$ cat src/rtl/branch_resolve_unit.sv
// -----------------------------------------------------------------------------
// branch_resolve_unit
//   EX-stage branch resolution and dynamic branch predictor for the RV32 pipe.
//   A resolved branch is compared with the prediction IF made for it. The
//   2-bit result code, the redirect pulse and the redirect PC are registered,
//   so IF sees them one cycle after capture. The block also holds a
//   direct-mapped branch table (valid, tag, target, 2-bit counter). IF looks
//   the table up combinationally. Saturating statistics counters record
//   resolved branches and mispredicts.
//
// Ports
//   clk, rst_n        clock (rising edge), asynchronous active-low reset
//   if_pc             fetch PC looked up in the table
//   if_pred_taken     hit && counter MSB
//   if_pred_target    table target on a hit, otherwise if_pc+4
//   ex_valid          resolved branch/jump present in EX
//   ex_pc             PC of the resolved instruction
//   ex_predicted      taken prediction carried down from IF
//   ex_pc_pre         target prediction carried down from IF
//   ex_taken          actual outcome
//   ex_pc_alu         actual target from the ALU
//   bht_clear         invalidates every table entry on the next edge
//   result            00 wrong target, 01 correct, 10 go PC+4, 11 go PC_ALU
//   redirect          one-cycle pulse on a mispredict
//   redirect_pc       fetch address that goes with redirect
//   stat_branches     saturating count of resolved branches
//   stat_mispredicts  saturating count of redirects
// -----------------------------------------------------------------------------
module branch_resolve_unit #(
  parameter int WIDTH_DATA_LENGTH = 32,
  parameter int BHT_ENTRIES       = 16,
  parameter int IDX_LSB           = 2,
  parameter int STAT_WIDTH        = 16
) (
  input  logic                         clk,
  input  logic                         rst_n,
  input  logic [WIDTH_DATA_LENGTH-1:0] if_pc,
  output logic                         if_pred_taken,
  output logic [WIDTH_DATA_LENGTH-1:0] if_pred_target,
  input  logic                         ex_valid,
  input  logic [WIDTH_DATA_LENGTH-1:0] ex_pc,
  input  logic                         ex_predicted,
  input  logic [WIDTH_DATA_LENGTH-1:0] ex_pc_pre,
  input  logic                         ex_taken,
  input  logic [WIDTH_DATA_LENGTH-1:0] ex_pc_alu,
  input  logic                         bht_clear,
  output logic [1:0]                   result,
  output logic                         redirect,
  output logic [WIDTH_DATA_LENGTH-1:0] redirect_pc,
  output logic [STAT_WIDTH-1:0]        stat_branches,
  output logic [STAT_WIDTH-1:0]        stat_mispredicts
);

  localparam int W        = WIDTH_DATA_LENGTH;
  localparam int IDX_BITS = $clog2(BHT_ENTRIES);
  localparam int TAG_LSB  = IDX_LSB + IDX_BITS;
  localparam int TAG_BITS = W - TAG_LSB;

  localparam logic [1:0]            CODE_WRONG_TGT = 2'b00;
  localparam logic [1:0]            CODE_CORRECT   = 2'b01;
  localparam logic [1:0]            CODE_GO_SEQ    = 2'b10;
  localparam logic [1:0]            CODE_GO_ALU    = 2'b11;
  localparam logic [STAT_WIDTH-1:0] STAT_MAX       = '1;

  logic                valid_q  [BHT_ENTRIES];
  logic [TAG_BITS-1:0] tag_q    [BHT_ENTRIES];
  logic [W-1:0]        target_q [BHT_ENTRIES];
  logic [1:0]          cnt_q    [BHT_ENTRIES];

  logic [IDX_BITS-1:0] if_idx, ex_idx;
  logic [TAG_BITS-1:0] if_tag, ex_tag;
  logic                if_hit, ex_hit;
  logic [1:0]          code;
  logic [W-1:0]        next_redirect_pc;

  // The low PC bits below the index are always zero for word-aligned code,
  // so the table never looks at them.
  logic unused_pc_bits;
  assign unused_pc_bits = ^{if_pc[IDX_LSB-1:0], ex_pc[IDX_LSB-1:0]};

  assign if_idx = if_pc[TAG_LSB-1:IDX_LSB];
  assign if_tag = if_pc[W-1:TAG_LSB];
  assign ex_idx = ex_pc[TAG_LSB-1:IDX_LSB];
  assign ex_tag = ex_pc[W-1:TAG_LSB];

  // The lookup reads the registered table. An update to the same entry in
  // this cycle is therefore not visible until the next cycle.
  assign if_hit         = valid_q[if_idx] && (tag_q[if_idx] == if_tag);
  assign ex_hit         = valid_q[ex_idx] && (tag_q[ex_idx] == ex_tag);
  assign if_pred_taken  = if_hit && cnt_q[if_idx][1];
  assign if_pred_target = if_hit ? target_q[if_idx] : (if_pc + W'(4));

  // Result classification.
  // When the branch was predicted taken and is actually taken, only the
  // target decides whether the fetch was right.
  always_comb begin
    code = CODE_CORRECT;
    unique case ({ex_taken, ex_predicted})
      2'b00:   code = CODE_CORRECT;
      2'b01:   code = CODE_GO_SEQ;
      2'b10:   code = CODE_GO_ALU;
      default: code = (ex_pc_pre != ex_pc_alu) ? CODE_WRONG_TGT : CODE_CORRECT;
    endcase
  end

  assign next_redirect_pc = (code == CODE_GO_SEQ) ? (ex_pc + W'(4)) : ex_pc_alu;

  // Registered result and redirect.
  // The redirect pulse lasts one cycle. Its result code and PC stay on the
  // outputs until the next resolved branch replaces them.
  always_ff @(posedge clk or negedge rst_n) begin
    if (!rst_n) begin
      result      <= CODE_CORRECT;
      redirect    <= 1'b0;
      redirect_pc <= '0;
    end else if (ex_valid) begin
      result      <= code;
      redirect    <= (code != CODE_CORRECT);
      redirect_pc <= next_redirect_pc;
    end else begin
      redirect    <= 1'b0;
    end
  end

  // Statistics counters saturate at all-ones and never wrap.
  always_ff @(posedge clk or negedge rst_n) begin
    if (!rst_n) begin
      stat_branches    <= '0;
      stat_mispredicts <= '0;
    end else if (ex_valid) begin
      if (stat_branches != STAT_MAX)
        stat_branches <= stat_branches + 1'b1;
      if ((code != CODE_CORRECT) && (stat_mispredicts != STAT_MAX))
        stat_mispredicts <= stat_mispredicts + 1'b1;
    end
  end

  // Branch table.
  // bht_clear takes priority over a training update in the same cycle. A
  // not-taken branch that misses leaves the table alone, so it does not
  // evict a useful entry.
  always_ff @(posedge clk or negedge rst_n) begin
    if (!rst_n) begin
      for (int i = 0; i < BHT_ENTRIES; i++) begin
        valid_q[i]  <= 1'b0;
        tag_q[i]    <= '0;
        target_q[i] <= '0;
        cnt_q[i]    <= 2'b01;
      end
    end else if (bht_clear) begin
      for (int i = 0; i < BHT_ENTRIES; i++) begin
        valid_q[i] <= 1'b0;
        cnt_q[i]   <= 2'b01;
      end
    end else if (ex_valid) begin
      if (ex_taken) begin
        if (ex_hit) begin
          if (cnt_q[ex_idx] != 2'b11)
            cnt_q[ex_idx] <= cnt_q[ex_idx] + 2'b01;
          target_q[ex_idx] <= ex_pc_alu;
        end else begin
          valid_q[ex_idx]  <= 1'b1;
          tag_q[ex_idx]    <= ex_tag;
          target_q[ex_idx] <= ex_pc_alu;
          cnt_q[ex_idx]    <= 2'b10;
        end
      end else if (ex_hit && (cnt_q[ex_idx] != 2'b00)) begin
        cnt_q[ex_idx] <= cnt_q[ex_idx] - 2'b01;
      end
    end
  end

endmodule

$ cat config.mk
export PLATFORM = ihp-sg13g2
export DESIGN_NAME = branch_resolve_unit
export DESIGN_NICKNAME = d
export VERILOG_FILES = /design/src/rtl/branch_resolve_unit.sv
export SDC_FILE = /design/constraint.sdc
export NUM_CORES = 2
export LEC_CHECK = 0
export ABC_AREA = 1
export BUFFER_PORTS_ARGS = -buffer_cell sg13g2_buf_2
export CAP_MARGIN = 20
export CORE_MARGIN = 20
export CORE_UTILIZATION = 50
export DETAILED_ROUTE_END_ITERATION = 16
export GPL_TIMING_DRIVEN = 1
export PLACE_DENSITY_LB_ADDON = 0.08
export SETUP_SLACK_MARGIN = 0.1
export SYNTH_ARGS = -nofsm -noshare
export SYNTH_HDL_FRONTEND = slang
export SYNTH_SLANG_ARGS = --single-unit
export TNS_END_PERCENT = 10
$ cat constraint.sdc
create_clock -name clk -period 6.25 [get_ports clk]
set_input_delay 0.625 -clock clk [delete_from_list [all_inputs] [get_ports clk]]
set_output_delay 0.625 -clock clk [all_outputs]
set_load 0.05 [all_outputs]
; Word level (Yosys, flattened, before mapping)
; Cells that the tools add are included.
[totals]
ff_bits = 1043
input_bits = 134
output_inout_bits = 100
word_cells = 163
[classes]
n_addsub = 6
magnitude_cmp = 3
n_eq_ne = 12
n_mux = 48
bitwise_logic = 8
reduce_logical = 17
[op_table]
columns = cell, count
row1 = bitwise mux 512 bit, 1
row2 = bitwise mux 416 bit, 1
row3 = two-way mux 32 bit, 11
row4 = binary-select mux 26 bit (select 4 bit), 2
row5 = two-way mux 26 bit, 5
row6 = binary-select mux 32 bit (select 4 bit), 1
row7 = demux 32 bit (select 4 bit), 1
row8 = demux 26 bit (select 4 bit), 1
row9 = adder 32 x 3 -> 32 bit (second input constant), 2
row10 = bitwise mux 32 bit, 2
row11 = two-way mux 16 bit, 4
row12 = equality test 26 bit, 2
row13 = adder 16 x 1 -> 16 bit (second input constant), 2
row14 = != test 16 bit (second input constant), 2
row15 = != test 32 bit, 1
row16 = OR 16 bit, 2
row17 = AND 16 bit, 1
row18 = binary-select mux 2 bit (select 4 bit), 2
row19 = NOT 16 bit, 1
row20 = greater-or-equal comparator 5 bit (second input constant), 2
row21 = two-way mux 2 bit, 5
row22 = NOT 4 -> 5 bit, 2
row23 = AND reduction 3 bit, 3
row24 = binary-select mux 1 bit (select 4 bit), 2
row25 = 19 further kinds, 36

; Longest topological paths before layout
[depth]
ltp_word = 11
mapped_depth = 25

; Worst setup path before layout
; Ideal clock, no wire load.
[synth_timing]
path_kind = in2out
start = in if_pc[5]
end = out if_pred_target[29]
arrival_time_ns = 2.811
required_time_ns = 5.625
path_slack_ns = 2.814
cell_stages = 21
cell_sequence = buf_2 > inv_4 > nor3_2 > nand4_1 > buf_4 > nor3_2 > nand4_1 > buf_4 > nor3_2 > nand4_1 > buf_2 > nor3_2 > nand3_1 > buf_4 > nor3_2 > nand3_1 > buf_4 > inv_1 > nand2b_1 > xnor2_1 > a21oi_1
[synth_between]
elab_chain_len = 7
elab_cells_between_ends = 14
[synth_rtl]
columns = item, line
row1 = "start, declared", 37  ; input logic [WIDTH_DATA_LENGTH-1:0] if_pc,
row2 = NOT 4 -> 5 bit (implied by the code), "88, 91"
row3 = binary-select mux 26 bit (select 4 bit), 88  ; assign if_hit = valid_q[if_idx] && (tag_q[if_idx] == if_tag);
row4 = two-way mux 26 bit (implied by the code) (2 in a row), 88
row5 = equality test 26 bit, 88
row6 = logical AND 1 bit, 88
row7 = two-way mux 32 bit *, 91  ; assign if_pred_target = if_hit ? target_q[if_idx] : (if_pc + W'(4));
row8 = "end, declared", 39  ; output logic [WIDTH_DATA_LENGTH-1:0] if_pred_target,
; Every way passes the cells marked *; elsewhere a longest branch is shown, timed or not. The select of a mux whose other input is x is not followed.

; Worst setup path after layout
[layout_timing]
start = in if_pc[2]
end = out if_pred_target[29]
; The elaborated chain is that of the path after synthesis.

==> metrics <==
slowest stage cell, crit path o21ai_1; critical path arrival 4.69 ns; pins over their fanout limit 1; H-tree depth 5; grt total ovfl 0; setup TNS after final layout 0 ns; GPL Wtd Cong 0.5362; Crit path largest cell delay 0.46 ns; RSZ-0062 raised after global routing no; failing checks fanout limit; largest net degree at the start of global routing 17; DP Area 102400 sq um; Worst Max-Slew Pin Slew 0.6938 ns; Iter 0 DRT Violations 4278; Max Cap Viol 0; CTS Root Cell buf_16; drt drc 0; r2r setup slk 3.01 ns; IO Port Bufs 233; Via Count 53120; CTS clk-pin slew, worst paths 0.02 ns; DR pass1 iterations 7; register area share after synthesis 51.96%; Final period util 84.99%; R2R Path End cnt_q[13]$_DFFE_PN0P_; global-route usage over all layers 15.22%; flops & latches, synth 1043; startpoint types primary input; Post-CTS Setup Repair Bufs 0; Top Ports 234; CP cell instances buf_2 -> buf_1 -> nand2_2 -> inv_1 -> buf_1 -> buf_1 -> a22oi_1 -> o21ai_1 -> o21ai_1 -> o21ai_1 -> nor2_1 -> inv_1 -> nand3_1 -> nor4_1 -> nand2_1 -> nor4_1 -> nand2_1 -> inv_1 -> and3_1 -> a21oi_1 -> buf_2; vias in the first global route 50610; Mean Syn Cell Area 15.08 sq um; Slew HR 72.33%; reg-to-reg startpoint tag_q[35]$_DFFE_PN0P_; CTS tree built; first-pass GRT wire length 408.0 mm; HP Start redirect_pc[16]$_DFFE_PN0P_; clock sink count 1043; R2R cell count 19; core footprint 194300 sq um; Die Height 483.5 um; Routed Antenna Nets 0; Hold Path Depth 2; Setup Skew 0.01851 ns; CP Capture Type primary output; Yosys top cell by area dfrbpq_1; total CTS buffers 180; Final Hold Vio Count 0; cells after synthesis 6524; Std-Cell Rows 116; Stages on worst setup path 21; minimum clock period 5.312 ns; CTS Hold Bufs 0; Tap Count 0; final core area utilization 57.02%; Initial Util 50.63%; Setup CP Type in2out; critical path required time 5.62 ns; share of cells above drive strength 1 6.180%; HPWL Detailed 222.3 mm; register area 51100 sq um; Peak Freq 188.3 MHz; status finished, violations left; cell class contributing the biggest share of worst-path delay buffers and inverters; synth-to-layout area growth 12.63%; DRT Wirelength 285.0 mm; post-CTS sizing 0; fin worst setup slack 0.9384 ns; Synth area leaders dfrbpq_1, a21oi_1, nand2_1, o21ai_1, nor2_1; Final Setup Violations 0; initial antenna violation count 6; P_leak 5853 nW; pwr dens 175.0 nW/um^2; crit path max fanout 8; Max Transition Viols Final 0; Cell variety after synth 34; die width 483.5 um; Worst Hold Class reg2reg; synth cell count leaders dfrbpq_1, a21oi_1, nand2_1, nor2_1, o21ai_1; drt wl/cell 39.22 um; NumNets Final 7397; maximum clock insertion buffer count 4; Skew-Pair Late Insertion Delay 0.42 ns; hold path endpoint redirect_pc[16]$_DFFE_PN0P_; worst slack, placed 0.9092 ns; footprint of the multi-input gates 40890 sq um; via density per instance 7.311; die area 233800 sq um; synthesized area 98350 sq um; Power, Total 0.01939 W; Yosys Warn Count 1; Peak VDD IR 4.512 mV; top cell type's share of synthesized area 51.96%; buffers plus inverters on the worst setup path 8; post-route cell area 110800 sq um; Main synth FF type dfrbpq_1; Filler cells 10580; Mapped Nets 6658; most common cell in the netlist dfrbpq_1
## final cells by class
| type | count | share of cell area [%] |
|---|---|---|
| clock buffer | 184 | 7.535 |
| multi-input combinational | 4599 | 36.91 |
| sequential | 1043 | 46.13 |
| antenna | 1 | 0.004914 |
| inverter | 257 | 1.274 |
| timing repair buffer | 1182 | 8.147 |
## how the worst max path moves through the flow
stage	slack (ns)	to	start
4_1_cts	0.91	if_pred_target[29]	if_pc[2]
6_report	0.94	if_pred_target[29]	if_pc[2]
2_1_floorplan	2.81	if_pred_target[29]	if_pc[5]
3_5_place_dp	0.91	if_pred_target[29]	if_pc[2]
3_3_place_gp	0.96	if_pred_target[29]	if_pc[2]
5_1_grt	0.60	if_pred_target[29]	if_pc[2]
## cells in the final DEF (no fill, tap or decap), types with 32 or more instances in the layout
master,instances
nand2b_1,411
nor2_1,678
xnor2_1,62
nand3_1,466
o21ai_1,604
buf_1,936
buf_16,184
inv_1,254
nor4_1,32
nand2_1,836
dfrbpq_1,1043
nand4_1,39
a221oi_1,45
a21o_1,41
a21oi_1,843
buf_2,246
a22oi_1,407
## per-layer routing
layer   track usage (%)  wire (um)
Metal5          0.02302        682
Metal4            1.687      26940
Metal3            23.69     122900
Metal2            36.85     134500
## through the flow
stage	hold slack (ns)	cells
finish	0.2893	7266
global route	0.3052	7265
CTS	0.2914	7265
detailed placement	0.2844	7081
global placement	0.2789	7081
floorplan	0.2720	6524
## worst register-to-register path, stage by stage, from the launching register on
cell,delay [ns]
dfrbpq_1,0.20
a22oi_1,0.10
nand2_1,0.09
a22oi_1,0.09
nand2_1,0.09
xnor2_1,0.35
nand2_1,0.12
nor3_1,0.13
nand4_1,0.13
nor2_1,0.09
nand2b_1,0.16
buf_1,0.17
buf_1,0.21
o21ai_1,0.14
nor2b_1,0.22
buf_1,0.19
buf_1,0.18
buf_1,0.22
nand2_1,0.11
o21ai_1,0.11
## flip-flops by register name, summed over array words and instances, names as in the netlist
register,count
stat_branches,16
redirect_pc,32
stat_mispredicts,16
redirect,1
result,2
tag_q,416
target_q,512
valid_q,16
cnt_q,32
## power by group
group	switching, W	internal, W	total [W]
clock network	0.00216	0.00428	0.00645
registers	0.000448	0.0104	0.0109
logic	0.00129	0.000776	0.00206
## logic make-up (layout without fill, tap and decap cells)
logic type	count (synthesis)	after routing	synth area share, %
AO/OA/AOI/OAI	1940	1940	19.03
XOR/XNOR	70	70	1.033
buffers and inverters	882	1623	6.476
flip-flops	1043	1043	51.96
multiplexers	11	11	0.2030
other	0	1	0
AND/OR/NAND/NOR	2578	2578	21.29
Power figures use the tool's default switching activity.
